--- src/rtl/hdmi_period_scheduler.sv ---
// Raster timing and TMDS period sequencer for one HDMI/DVI link.
// Places the video preamble and guard band ahead of every active line and registers all encoder controls.
module hdmi_period_scheduler #(
  parameter int H_ACTIVE = 640,
  parameter int H_FP     = 16,
  parameter int H_SYNC   = 96,
  parameter int H_BP     = 48,
  parameter int V_ACTIVE = 480,
  parameter int V_FP     = 10,
  parameter int V_SYNC   = 2,
  parameter int V_BP     = 33,
  parameter int DVI_MODE = 0
) (
  input  logic        pixclk,
  input  logic        reset,
  input  logic        enable,
  output logic [1:0]  period,
  output logic        hsync,
  output logic        vsync,
  output logic [3:0]  ctl,
  output logic [11:0] x,
  output logic [11:0] y,
  output logic        line_start,
  output logic        frame_start,
  output logic        running
);

  typedef enum logic [1:0] {
    PERIOD_CTRL     = 2'd0,
    PERIOD_PREAMBLE = 2'd1,
    PERIOD_GUARD    = 2'd2,
    PERIOD_VIDEO    = 2'd3
  } period_e;

  typedef enum logic {
    ST_IDLE = 1'b0,
    ST_RUN  = 1'b1
  } state_e;

  localparam int H_TOTAL_I = H_ACTIVE + H_FP + H_SYNC + H_BP;
  localparam int V_TOTAL_I = V_ACTIVE + V_FP + V_SYNC + V_BP;

  localparam logic [11:0] H_ACT       = 12'(H_ACTIVE);
  localparam logic [11:0] H_LAST      = 12'(H_TOTAL_I - 1);
  localparam logic [11:0] HS_START    = 12'(H_ACTIVE + H_FP);
  localparam logic [11:0] HS_END      = 12'(H_ACTIVE + H_FP + H_SYNC);
  localparam logic [11:0] PRE_START   = 12'(H_TOTAL_I - 10);
  localparam logic [11:0] PRE_END     = 12'(H_TOTAL_I - 3);
  localparam logic [11:0] GUARD_START = 12'(H_TOTAL_I - 2);

  localparam logic [11:0] V_ACT       = 12'(V_ACTIVE);
  localparam logic [11:0] V_ACT_M1    = 12'(V_ACTIVE - 1);
  localparam logic [11:0] V_LAST      = 12'(V_TOTAL_I - 1);
  localparam logic [11:0] VS_START    = 12'(V_ACTIVE + V_FP);
  localparam logic [11:0] VS_END      = 12'(V_ACTIVE + V_FP + V_SYNC);

  localparam bit USE_ISLANDS = (DVI_MODE == 0);

  state_e      state_q, state_d;
  logic [11:0] x_q, x_d;
  logic [11:0] y_q, y_d;
  period_e     period_q, period_d;
  logic        hsync_q, hsync_d;
  logic        vsync_q, vsync_d;
  logic [3:0]  ctl_q, ctl_d;
  logic        line_start_q, line_start_d;
  logic        frame_start_q, frame_start_d;

  logic        at_line_end;
  logic        at_frame_end;

  // Enable only matters in IDLE and at the last pixel of a frame, so a stop always completes the frame.
  always_comb begin
    state_d      = state_q;
    x_d          = x_q;
    y_d          = y_q;
    at_line_end  = (x_q == H_LAST);
    at_frame_end = at_line_end && (y_q == V_LAST);

    case (state_q)
      ST_IDLE: begin
        if (enable) begin
          state_d = ST_RUN;
          x_d     = H_ACT;
          y_d     = V_LAST;
        end
      end
      ST_RUN: begin
        if (at_line_end) begin
          x_d = 12'd0;
          if (at_frame_end) begin
            y_d = 12'd0;
            if (!enable) begin
              state_d = ST_IDLE;
            end
          end else begin
            y_d = y_q + 12'd1;
          end
        end else begin
          x_d = x_q + 12'd1;
        end
      end
      default: begin
        state_d = ST_IDLE;
        x_d     = 12'd0;
        y_d     = 12'd0;
      end
    endcase
  end

  logic next_line_active;
  logic in_video;
  logic in_guard;
  logic in_preamble;

  // Decode from the next position so every registered output lines up with the registered x/y.
  always_comb begin
    period_d         = PERIOD_CTRL;
    ctl_d            = 4'b0000;
    hsync_d          = 1'b0;
    vsync_d          = 1'b0;
    line_start_d     = 1'b0;
    frame_start_d    = 1'b0;
    next_line_active = (y_d == V_LAST) || (y_d < V_ACT_M1);
    in_video         = (x_d < H_ACT) && (y_d < V_ACT);
    in_guard         = USE_ISLANDS && next_line_active && (x_d >= GUARD_START);
    in_preamble      = USE_ISLANDS && next_line_active &&
                       (x_d >= PRE_START) && (x_d <= PRE_END);

    if (state_d == ST_RUN) begin
      if (in_video) begin
        period_d = PERIOD_VIDEO;
      end else if (in_guard) begin
        period_d = PERIOD_GUARD;
      end else if (in_preamble) begin
        period_d = PERIOD_PREAMBLE;
        ctl_d    = 4'b0001;
      end
      hsync_d       = (x_d >= HS_START) && (x_d < HS_END);
      vsync_d       = (y_d >= VS_START) && (y_d < VS_END);
      line_start_d  = (x_d == 12'd0);
      frame_start_d = (x_d == 12'd0) && (y_d == 12'd0);
    end
  end

  always_ff @(posedge pixclk or posedge reset) begin
    if (reset) begin
      state_q       <= ST_IDLE;
      x_q           <= 12'd0;
      y_q           <= 12'd0;
      period_q      <= PERIOD_CTRL;
      hsync_q       <= 1'b0;
      vsync_q       <= 1'b0;
      ctl_q         <= 4'b0000;
      line_start_q  <= 1'b0;
      frame_start_q <= 1'b0;
    end else begin
      state_q       <= state_d;
      x_q           <= x_d;
      y_q           <= y_d;
      period_q      <= period_d;
      hsync_q       <= hsync_d;
      vsync_q       <= vsync_d;
      ctl_q         <= ctl_d;
      line_start_q  <= line_start_d;
      frame_start_q <= frame_start_d;
    end
  end

  assign period      = period_q;
  assign hsync       = hsync_q;
  assign vsync       = vsync_q;
  assign ctl         = ctl_q;
  assign x           = x_q;
  assign y           = y_q;
  assign line_start  = line_start_q;
  assign frame_start = frame_start_q;
  assign running     = (state_q == ST_RUN);

endmodule

--- config.mk ---
export PLATFORM = asap7
export DESIGN_NAME = hdmi_period_scheduler
export DESIGN_NICKNAME = d
export VERILOG_FILES = /design/src/rtl/hdmi_period_scheduler.sv
export SDC_FILE = /design/constraint.sdc
export NUM_CORES = 1
export LEC_CHECK = 0
export ABC_AREA = 1
export BUFFER_PORTS_ARGS = -buffer_cell BUFx2_ASAP7_75t_R
export CELL_PAD_IN_SITES_DETAIL_PLACEMENT = 1
export CELL_PAD_IN_SITES_GLOBAL_PLACEMENT = 1
export CORE_MARGIN = 1
export CORE_UTILIZATION = 41
export CORNER = BC
export DETAILED_ROUTE_END_ITERATION = 16
export PLACE_DENSITY = 0.76
export SYNTH_ARGS = -nofsm -noshare
export SYNTH_HDL_FRONTEND = slang
export SYNTH_SLANG_ARGS = --single-unit
--- constraint.sdc ---
# times in ps, capacitances in fF
create_clock -name pixclk -period 240 [get_ports pixclk]
set_input_delay 48 -clock pixclk [delete_from_list [all_inputs] [get_ports pixclk]]
set_output_delay 48 -clock pixclk [all_outputs]
set_load 10 [all_outputs]
--- asap7_excerpts/config.mk ---
# From asap7/config.mk (excerpt)
# The design's config.mk overrides what is set with ?=.
export DONT_USE_CELLS          = *x1p*_ASAP7* *xp*_ASAP7*
export DONT_USE_CELLS          += SDF* ICG*
export IO_PLACER_H             ?= M4
export IO_PLACER_V             ?= M5
export MIN_ROUTING_LAYER       ?= M2
export MIN_CLK_ROUTING_LAYER   ?= M4
export MAX_ROUTING_LAYER       ?= M7
--- asap7_excerpts/tech.lef ---
# From asap7/lef/asap7_tech_1x_201209.lef (excerpt)
LAYER M2
  TYPE ROUTING ;
  DIRECTION HORIZONTAL ;
  WIDTH 0.018 ;
  PITCH 0.045 0.036 ;
END M2
LAYER M3
  TYPE ROUTING ;
  DIRECTION VERTICAL ;
  PITCH 0.036 ;
  WIDTH 0.018 ;
END M3
LAYER M4
  TYPE ROUTING ;
  DIRECTION HORIZONTAL ;
  PITCH 0.048 ;
  WIDTH 0.024 ;
END M4
LAYER M5
  TYPE ROUTING ;
  DIRECTION VERTICAL ;
  PITCH 0.048 ;
  WIDTH 0.024 ;
END M5
LAYER M6
  TYPE ROUTING ;
  DIRECTION HORIZONTAL ;
  PITCH 0.064 ;
  WIDTH 0.032 ;
END M6
LAYER M7
  TYPE ROUTING ;
  DIRECTION VERTICAL ;
  PITCH 0.064 ;
  WIDTH 0.032 ;
  TYPE ROUTING ;
  DIRECTION VERTICAL ;
END M7
# From asap7/lef/asap7sc7p5t_28_R_1x_220121a.lef (excerpt)
SITE asap7sc7p5t
  CLASS CORE ;
  SIZE 0.054 BY 0.270 ;
END asap7sc7p5t
--- asap7_excerpts/setRC.tcl ---
# From asap7/setRC.tcl (excerpt)
# Resistance in kohm and capacitance in fF, per um of wire. Final timing uses extracted values instead.
set_layer_rc -layer M2 -resistance 4.62311E-02 -capacitance 1.84542E-01
set_layer_rc -layer M3 -resistance 3.63251E-02 -capacitance 1.53955E-01
set_layer_rc -layer M4 -resistance 2.03083E-02 -capacitance 1.89434E-01
set_layer_rc -layer M5 -resistance 1.93005E-02 -capacitance 1.71593E-01
set_layer_rc -layer M6 -resistance 1.18619E-02 -capacitance 1.76146E-01
set_layer_rc -layer M7 -resistance 1.25311E-02 -capacitance 1.47030E-01
set_wire_rc -signal -resistance 3.23151E-02 -capacitance 1.73323E-01
set_wire_rc -clock -resistance 5.13971E-02 -capacitance 1.44549E-01
--- asap7_excerpts/cells.lib ---
/* Excerpt of the cell library that the flow read, with its values unchanged. It holds, for a
   selection of cell families, the type with the most instances after synthesis. Some cells of the
   worst setup path after layout are included. Delay tables are given for some arcs of that path.
   Further tables are examples, with their first few index points only. All files have the units and
   conditions of the first. Other cells, attributes and tables are omitted. */
/* asap7/lib/NLDM/asap7sc7p5t_INVBUF_RVT_FF_nldm_220122.lib.gz */
library (asap7sc7p5t_INVBUF_RVT_FF_nldm_211120) {
  delay_model : table_lookup;
  capacitive_load_unit (1,ff);
  leakage_power_unit : "1pW";
  time_unit : "1ps";
  voltage_unit : "1V";
  input_threshold_pct_fall : 50;
  input_threshold_pct_rise : 50;
  nom_temperature : 0;
  nom_voltage : 0.77;
  output_threshold_pct_fall : 50;
  output_threshold_pct_rise : 50;
  slew_lower_threshold_pct_fall : 10;
  slew_lower_threshold_pct_rise : 10;
  slew_upper_threshold_pct_fall : 90;
  slew_upper_threshold_pct_rise : 90;
  operating_conditions (PVT_0P77V_0C) {
    process : 1;
    temperature : 0;
    voltage : 0.77;
  }
  cell (INVx1_ASAP7_75t_R) {
    area : 0.04374;
    leakage_power () {
      value : 32.6162;
    }
    pin (Y) {
      direction : output;
      function : "!A";
    }
    pin (A) {
      direction : input;
      capacitance : 0.683716;
    }
  }
}
/* asap7/lib/NLDM/asap7sc7p5t_OA_RVT_FF_nldm_211120.lib.gz */
library (asap7sc7p5t_OA_RVT_FF_nldm_211120) {
  lu_table_template (delay_template_7x7_x1) {
    variable_1 : input_net_transition;
    variable_2 : total_output_net_capacitance;
  }
  cell (OAI21x1_ASAP7_75t_R) {
    area : 0.11664;
    pin (Y) {
      direction : output;
      function : "(!A1 * !A2) + (!B)";
      timing () {
        related_pin : "A2";
        timing_sense : negative_unate;
        timing_type : combinational;
        cell_fall (delay_template_7x7_x1) {
          index_1 ("5, 10, 20, 40, 80, 160, 320");
          index_2 ("0.72, 1.44, 2.88, 5.76, 11.52, 23.04, 46.08");
          values ( \
            "6.1407, 7.62529, 10.5357, 16.291, 27.7669, 50.6991, 96.5487", \
            "7.03989, 8.62288, 11.5487, 17.3292, 28.7951, 51.7664, 97.5718", \
            "8.36556, 10.1542, 13.3661, 19.3591, 30.8321, 53.7934, 99.5353", \
            "10.1684, 12.3779, 16.1787, 22.8269, 34.9538, 57.8568, 103.512", \
            "12.2802, 15.118, 19.957, 28.0669, 41.8763, 65.9036, 111.606", \
            "14.4928, 18.3007, 24.6923, 35.2034, 52.0272, 79.6169, 127.832", \
            "16.2646, 21.3055, 29.7408, 43.5864, 65.4117, 99.0525, 155.253" \
          );
        }
      }
    }
    pin (A1) {
      direction : input;
      capacitance : 1.23921;
    }
    pin (A2) {
      direction : input;
      capacitance : 1.07892;
    }
    pin (B) {
      direction : input;
      capacitance : 1.37889;
    }
  }
}
/* asap7/lib/NLDM/asap7sc7p5t_SIMPLE_RVT_FF_nldm_211120.lib.gz */
library (asap7sc7p5t_SIMPLE_RVT_FF_nldm_250407) {
  lu_table_template (delay_template_7x7) {
    variable_1 : input_net_transition;
    variable_2 : total_output_net_capacitance;
  }
  power_lut_template (power_template_7x7) {
    variable_1 : input_transition_time;
    variable_2 : total_output_net_capacitance;
  }
  cell (NAND2x1_ASAP7_75t_R) {
    area : 0.08748;
    cell_leakage_power : 73.0228;
    leakage_power () {
      value : 73.0228;
    }
    pin (Y) {
      direction : output;
      function : "(!A) + (!B)";
    }
    pin (A) {
      direction : input;
      capacitance : 1.07898;
    }
    pin (B) {
      direction : input;
      capacitance : 1.08055;
    }
  }
  cell (NAND2x2_ASAP7_75t_R) {
    area : 0.1458;
    pin (Y) {
      direction : output;
      function : "(!A) + (!B)";
      timing () {
        related_pin : "A";
        timing_sense : negative_unate;
        timing_type : combinational;
        cell_rise (delay_template_7x7) {
          index_1 ("5, 10, 20, 40, 80, 160, 320");
          index_2 ("1.44, 2.88, 5.76, 11.52, 23.04, 46.08, 92.16");
          values ( \
            "7.70223, 9.71987, 13.6363, 21.3366, 36.6264, 67.135, 128.084", \
            "9.34862, 11.3785, 15.3199, 23.0438, 38.3531, 68.8662, 129.848", \
            "12.2252, 14.6549, 18.7669, 26.515, 41.8539, 72.3806, 133.367", \
            "16.3774, 19.5022, 24.8643, 33.517, 48.88, 79.4439, 140.475", \
            "22.4811, 26.5498, 33.5988, 44.9362, 62.9085, 93.5507, 154.657", \
            "31.7285, 37.1278, 46.3945, 61.2255, 84.9883, 121.485, 183.076", \
            "46.8582, 53.7978, 65.5195, 85.1937, 116.415, 164.683, 238.864" \
          );
        }
      }
    }
    pin (A) {
      direction : input;
      capacitance : 2.09909;
    }
    pin (B) {
      direction : input;
      capacitance : 2.22176;
    }
  }
  cell (NOR2x1_ASAP7_75t_R) {
    area : 0.08748;
    cell_leakage_power : 45.8729;
    leakage_power () {
      value : 45.8729;
    }
    pin (Y) {
      direction : output;
      function : "(!A * !B)";
      timing () {
        related_pin : "A";
        timing_sense : negative_unate;
        timing_type : combinational;
        cell_fall (delay_template_7x7) {
          index_1 ("5, 10, 20, 40, 80, 160, 320");
          index_2 ("0.72, 1.44, 2.88, 5.76, 11.52, 23.04, 46.08");
          values ( \
            "6.96654, 8.75091, 12.1944, 18.948, 32.341, 59.0431, 112.399", \
            "8.47459, 10.2766, 13.7406, 20.5226, 33.9263, 60.629, 113.963", \
            "10.7685, 13.0528, 16.8839, 23.7075, 37.1277, 63.8568, 117.242", \
            "13.8616, 16.8677, 21.8466, 29.9675, 43.6113, 70.3589, 123.718", \
            "18.0619, 21.9238, 28.4973, 39.1519, 55.9191, 83.3349, 136.721", \
            "23.8376, 28.8276, 37.3514, 51.4132, 73.4674, 107.691, 162.808", \
            "31.9482, 38.4618, 49.5851, 67.7862, 96.8577, 141.957, 211.3" \
          );
        }
      }
      internal_power () {
        related_pin : "B";
        rise_power (power_template_7x7) {
          index_1 ("5, 10");
          index_2 ("0.72, 1.44, 2.88");
          values ( \
            "0.582777, 0.596245, 0.607077", \
            "0.567803, 0.578972, 0.593691" \
          );
        }
      }
    }
    pin (A) {
      direction : input;
      capacitance : 1.08944;
    }
    pin (B) {
      direction : input;
      capacitance : 1.10419;
    }
  }
}
# After elaboration in Yosys (flattened, before gate mapping)
# Index checks and enable logic that the tools add are counted.
classes:
  n_reduce_logical: 11
  n_lt_le_gt_ge: 10
  mul: 0
  eq_ne: 3
  n_mux: 23
  div: 0
  bitwise_logic: 1
  n_shift: 0
  n_addsub: 2
op_table:
  columns: ["operator", "count"]
  rows:
  - ["12-bit 2-to-1 mux", 5]
  - ["12-bit one-hot mux with 2 select lines", 2]
  - ["12-bit by 10-bit == test with 1-bit output (second input constant)", 3]
  - ["12-bit by 10-bit >= comparator with 1-bit output (second input constant)", 3]
  - ["12-bit by 9-bit less-than comparator with 1-bit output (second input constant)", 3]
  - ["12-bit by 1-bit adder with 12-bit output (second input constant)", 2]
  - ["12-bit logical NOT", 2]
  - ["12-bit by 10-bit less-than comparator with 1-bit output (second input constant)", 2]
  - ["12-bit by 9-bit >= comparator with 1-bit output (second input constant)", 1]
  - ["12-bit by 10-bit <= comparator with 1-bit output (second input constant)", 1]
  - ["1-bit 2-to-1 mux", 12]
  - ["1-bit logical AND", 8]
  - ["2-bit 2-to-1 mux", 3]
  - ["1-bit one-hot mux with 2 select lines", 1]
  - ["1-bit logical OR", 1]
  - ["1-bit inverter", 1]
totals:
  reg_bits: 35
  output_inout_bits: 35
  elab_cells: 59
  romBits: 0
  latch_bits: 0
  mem_count: 0
  ramBits: 0
  inputBits: 3

# Depth between registers and ports, before layout
depth:
  word_depth: 13
  depth_mapped: 15

# Least setup slack after synthesis
# Ideal clock, no wire load.
synth_timing:
  path_kind: "reg2reg"
  from: "register x_q[5] (netlist: x[5])"
  to: "register period_q[0] (netlist: period[0])"
  stages_incl_launch_ff: 14
  path_buffers: 0
  arrival_time_ps: 254.4
  period_less_slack_ps: 269.6
  setup_time_ps: 15.2
  required_ps: 224.8
  slack_ps: -29.6
  path_cell_list: "DFFASRHQNx1 INVx2 NOR2x1 NAND2x2 NOR2x2 NAND2x2 NOR2x2 NAND2x2 OAI21x1 NAND3x1 NAND2x1 NOR2x1 OAI21x1 OAI21x1"
synth_via:
  elab_chain_cells: 13
synth_rtl:
  columns: ["element", "line_no", "rtl"]
  rows:
  - ["start, declared", "60", "logic [11:0] x_q, x_d;"]
  - ["start signal, assigned", "149", "x_q <= 12'd0;"]
  - ["start signal, assigned", "159", "x_q <= x_d;"]
  - ["12-bit by 10-bit == test with 1-bit output *", "77", "at_line_end = (x_q == H_LAST);"]
  - ["1-bit logical AND", "78", "at_frame_end = at_line_end && (y_q == V_LAST);"]
  - ["12-bit 2-to-1 mux", "91", "if (at_frame_end) begin"]
  - ["12-bit 2-to-1 mux *", "89", "if (at_line_end) begin"]
  - ["12-bit one-hot mux with 2 select lines *", "80", "case (state_q)"]
  - ["named net y_d[8]", "61", "logic [11:0] y_q, y_d;"]
  - ["12-bit by 9-bit less-than comparator with 1-bit output or 12-bit by 10-bit == test with 1-bit output (tied branches)", "124", "next_line_active = (y_d == V_LAST) || (y_d < V_ACT_M1);"]
  - ["1-bit logical OR", "124", null]
  - ["1-bit logical AND", "127", "in_preamble = USE_ISLANDS && next_line_active &&"]
  - ["1-bit logical AND", "128", "(x_d >= PRE_START) && (x_d <= PRE_END);"]
  - ["1-bit 2-to-1 mux", "135", "end else if (in_preamble) begin"]
  - ["2-bit 2-to-1 mux", "133", "end else if (in_guard) begin"]
  - ["2-bit 2-to-1 mux *", "131", "if (in_video) begin"]
  - ["2-bit 2-to-1 mux *", "130", "if (state_d == ST_RUN) begin"]
  - ["named net period_d[0]", "62", "period_e period_q, period_d;"]
  - ["end signal, assigned", "161", "period_q <= period_d;"]
  - ["end, declared", "62", null]
# The timed path passes the listed nets; every way through them passes the cells marked *.

# Final worst setup path
layout_timing:
  from: "register x_q[5] (netlist: x[5])"
  to: "register period_q[0] (netlist: period[0])"
layout_via:
  elab_chain_cells: 13
layout_rtl:
  columns: ["element", "line_no"]
  rows:
  - ["parallel branches: the longest is 12 deep, another holds 12-bit by 1-bit adder with 12-bit output", null]
  - ["2-bit 2-to-1 mux *", "130"]
  - ["named net period_d[0]", "62"]
# Mark *: on every way through the listed nets, which the timed path passes.

# Cells and area after synthesis, for the excerpt's cell types
synth_cells_by_type:
  columns: ["lib_cell", "count", "total_area_um2"]
  rows:
  - ["INVx1", 68, 2.974]
  - ["NOR2x1", 54, 4.724]
  - ["NAND2x1", 38, 3.324]
  - ["OAI21x1", 21, 2.449]
  - ["NAND2x2", 8, 1.166]
  - ["other types (24)", 142, 24.422]
  - ["all cells", 331, 39.060]

# Slew, load and delay along the final worst setup path
# With extracted wires. A load is pins plus wire; the timer also models wire resistance, so a delay can differ from the table's value at that load.
layout_path_start:
  path_kind: "reg2reg"
  launch_clock_arrival_ps: 38.8
layout_arcs:
  columns: ["lib_cell", "pins", "edges", "wire_delay_in_ps", "in_slew_ps", "load_cap_fF", "arc_delay_ps"]
  rows:
  - ["DFFASRHQNx1", "CLK -> QN", "rise -> fall", 0.0, 28.2, 2.94, 52.9]
  - ["BUFx3", "A -> Y", "fall -> fall", 0.1, 27.5, 2.07, 19.3]
  - ["NAND2x1", "B -> Y", "fall -> rise", 0.1, 7.6, 1.22, 8.5]
  - ["NOR2x1", "A -> Y", "rise -> fall", 0.1, 13.1, 2.66, 13.9]
  - ["NAND2x2", "A -> Y", "fall -> rise", 0.6, 18.8, 5.51, 17.8]
  - ["OAI21x1", "A1 -> Y", "rise -> fall", 0.4, 23.4, 3.00, 13.5]
  - ["INVx1", "A -> Y", "fall -> rise", 0.2, 24.3, 1.57, 12.8]
  - ["AOI21x1", "A2 -> Y", "rise -> fall", 0.2, 15.7, 3.12, 12.9]
  - ["NAND2x1", "A -> Y", "fall -> rise", 0.5, 19.4, 1.83, 15.6]
  - ["NOR2x1", "A -> Y", "rise -> fall", 0.2, 18.1, 2.24, 14.5]
  - ["NAND2x2", "A -> Y", "fall -> rise", 0.2, 18.4, 7.66, 20.5]
  - ["OR2x2", "B -> Y", "rise -> rise", 0.7, 29.9, 1.11, 19.2]
  - ["OAI21x1", "A2 -> Y", "rise -> fall", 0.1, 7.4, 2.60, 10.3]
  - ["OAI21x1", "A1 -> Y", "fall -> rise", 0.3, 17.5, 0.74, 11.1]
layout_capture:
  arrival_time_ps: 285.3
  required_ps: 266.5
  slack_ps: -18.8

==> impl_metrics.tcl <==
set metrics [dict create \
    slew_headroom 0.695 \
    cts_buffer_depth 2 \
    worstPathArrival_ps 285 \
    fmax_mhz 3860 \
    numCtsBuffers 5 \
    firstDrtPassIters 4 \
    violations "setup timing" \
    r2r_start "x[5]$_DFF_PP0_" \
    initial_core_util 0.425 \
    drc 0 \
    critPathKind "reg -> reg" \
    yosysWarnings 1 \
    hold_viol 0 \
    layout_common_cells "BUFx3, INVx1, NOR2x1, BUFx2, NAND2x1" \
    hold_class "in -> async" \
    clock-skew-final_ps 4.83 \
    switching_share 0.506 \
    synthCells 331 \
    cts_root_buffer "BUFx2" \
    die_h_um 11.8 \
    required_ps 266 \
    clock_latency_ps 40 \
    core_um2 91.9 \
    power_frac_seq 0.220 \
    drive_gt1_frac 0.381 \
    ctsHoldBuffers 0 \
    cts_tree "built" \
    timing.rr.end "period[0]$_DFF_PP0_" \
    netlist_area_um2 39.1 \
    crit_chain "BUFx3 > NAND2x1 > NOR2x1 > NAND2x2 > OAI21x1 > INVx1 > AOI21x1 > NAND2x1 > NOR2x1 > NAND2x2 > OR2x2 > OAI21x1 > OAI21x1" \
    wl_um 1050 \
    portBuffers 34 \
    ys_seq_area_frac 0.311 \
    r2r_slack_ps -19 \
    powerDensity_nw_per_um2 22100 \
    rr_worst_depth 13 \
    power.ir.vdd_worst_mv 6.58 \
    clk_pin_slew_ps 28 \
    num_rows 35 \
    start_kind "flop" \
    cap_violations 0 \
    critPathCaptureType "flop" \
    dr.max_layer_used "M5" \
    worst_path_max_delay_cell "DFFASRHQNx1" \
    wl_m2_um 405 \
    power.switching_uw 590 \
    syn_avg_cell_area_um2 0.118 \
    die_area_um2 138 \
    period_share 1.08 \
    min_period_ps 259 \
    wl_m3_um 541 \
    gr-total-overflow 0 \
    areaGrowthSynthToFinish_pct 35.2 \
    tightest_slew_ps 97.5 \
    wl_per_cell_um 1.93 \
    cts.sinks 32 \
    p_clk_frac 0.125 \
    rsz0062_at_grt "yes" \
    fin_ws_ps -18.8 \
    setup_viol 7 \
    outcome "finished with violations" \
    vias_per_cell 5.88 \
    antenna_left 0 \
    worst-path-max-fanout 5 \
    hpwlAfterDp_um 761 \
    vias 3202 \
    combPwrFrac 0.654 \
    die_x_um 11.8 \
    place.gp.congestion 0.596 \
    p_int_uw 575 \
    synthDistinctLibCells 29 \
    grt_pass1_vias 3126 \
    cp_slowest_stage_delay_ps 53 \
    grt_pass1_wl_um 1520 \
    drt_iter0_drc 49 \
    crit_top_cell "OAI21x1" \
    final_max_slew_viol_count 0 \
    worst_hold_slack_ps 28.2 \
    htreeDepth 2 \
    synth-seq-cells 32 \
    power.leakage_uw 0.0308 \
    m4WireLength_um 76 \
    nNetsFinal 477 \
    pin_count 38 \
    utilization 0.575 \
    antenna_cells 0 \
    grt_usage 0.0864 \
    final_common_cell "BUFx3" \
    grt_max_degree 33 \
]
[cells in the mapped netlist]
cell / number / area [um^2]
INVx1: 68 / 2.97
NOR2x1: 54 / 4.72
NAND2x1: 38 / 3.32
DFFASRHQNx1: 32 / 12.1
OAI21x1: 21 / 2.45
AOI21x1: 14 / 1.63
NOR3x1: 13 / 2.08
AND2x2: 11 / 0.962
NOR2x2: 10 / 1.46
INVx2: 8 / 0.467
NAND2x2: 8 / 1.17
NAND3x1: 8 / 1.28
AND3x1: 7 / 0.612
AO21x1: 7 / 0.612
BUFx2: 7 / 0.510
OA21x2: 5 / 0.510
OR4x1: 3 / 0.306
XOR2x2: 3 / 0.481
AND4x1: 2 / 0.204
BUFx4f: 2 / 0.233
OR2x2: 2 / 0.175
AND3x2: 1 / 0.102
AND5x1: 1 / 0.117
AOI22x1: 1 / 0.146
BUFx3: 1 / 0.0875
BUFx6f: 1 / 0.146
INVx3: 1 / 0.0729
TIEHIx1: 1 / 0.0437
TIELOx1: 1 / 0.0437
[power groups by stage]
| stage | combinational (uW) | clock, uW | sequential [uW] |
|---|---|---|---|
| 6_report | 762 | 146 | 257 |
| 4_1_cts | 721 | 146 | 259 |
| 3_5_place_dp | 699 | 0 | 266 |
| 5_1_grt | 785 | 153 | 260 |
| 2_1_floorplan | 520 | 0 | 268 |
| 3_3_place_gp | 694 | 0 | 264 |
[per-layer routing]
layer	global-route usage	vias to the layer above
M5	0.0236	0
M1	-	1244
M2	0.196	1762
M7	0	-
M4	0.0161	36
M6	0	0
M3	0.183	160
[final cells by class]
class,instances,area [um^2]
Tap cell,70,2.04
Clock buffer,7,0.714
Sequential cell,32,12.1
Inverter,77,3.59
Fill cell,727,39.1
Tie cell,35,1.53
Clock inverter,1,0.0729
Multi-Input combinational cell,209,22.9
Timing Repair Buffer,114,9.83
[stage by stage]
step	worst slack, ps	power [uW]	cell area, um^2	std cells	TNS (ps)
6_report	-18.8	1170	52.8	545	-85.6
4_1_cts	-16.4	1130	51.8	537	-51.4
3_5_place_dp	-14.6	964	50.1	522	-47.6
2_1_floorplan	-20.4	788	40.7	364	-83.3
5_1_grt	-25.5	1200	52.8	545	-135
3_3_place_gp	-12.4	958	50.1	522	-40.1
[worst max-delay path, delay by kind of cell, from the launching register on]
kind,cells,cell delay [ps]
AO/OA/AOI/OAI,4,48
buffers and inverters,2,32
AND/OR/NAND/NOR,7,110
flip-flops,1,53
[flip-flops by register name, summed over array words and instances (netlist names)]
signal / flops
line_start: 1
vsync: 1
x: 12
period: 2
running: 1
hsync: 1
frame_start: 1
y: 12
ctl: 1
[kinds of logic (layout without fill, tap and decap cells)]
kind of cell / Yosys count / in the layout / synth area share
AND/OR/NAND/NOR: 158 / 158 / 0.423
buffers and inverters: 88 / 199 / 0.115
other: 2 / 35 / 0.00224
flip-flops: 32 / 32 / 0.311
XOR/XNOR: 3 / 3 / 0.0123
AO/OA/AOI/OAI: 48 / 48 / 0.137
[worst max-delay path by stage]
stage / startpoint / end
global route: x[6]$_DFF_PP0_ / period[0]$_DFF_PP0_
CTS: x[10]$_DFF_PP0_ / ctl[0]$_DFF_PP0_
floorplan: x[0]$_DFF_PP0_ / period[0]$_DFF_PP0_
finish: x[5]$_DFF_PP0_ / period[0]$_DFF_PP0_
detailed placement: x[5]$_DFF_PP0_ / ctl[0]$_DFF_PP0_
global placement: x[5]$_DFF_PP0_ / ctl[0]$_DFF_PP0_
[what timing repair did]
item                                    4_1_cts  5_1_grt
hold endpoints to repair                      0        0
resized for setup                             3        4
setup buffers                                 7        8
pin swaps                                    11       28
endpoints found under the setup margin        7        7
Power figures use the tool's default switching activity.
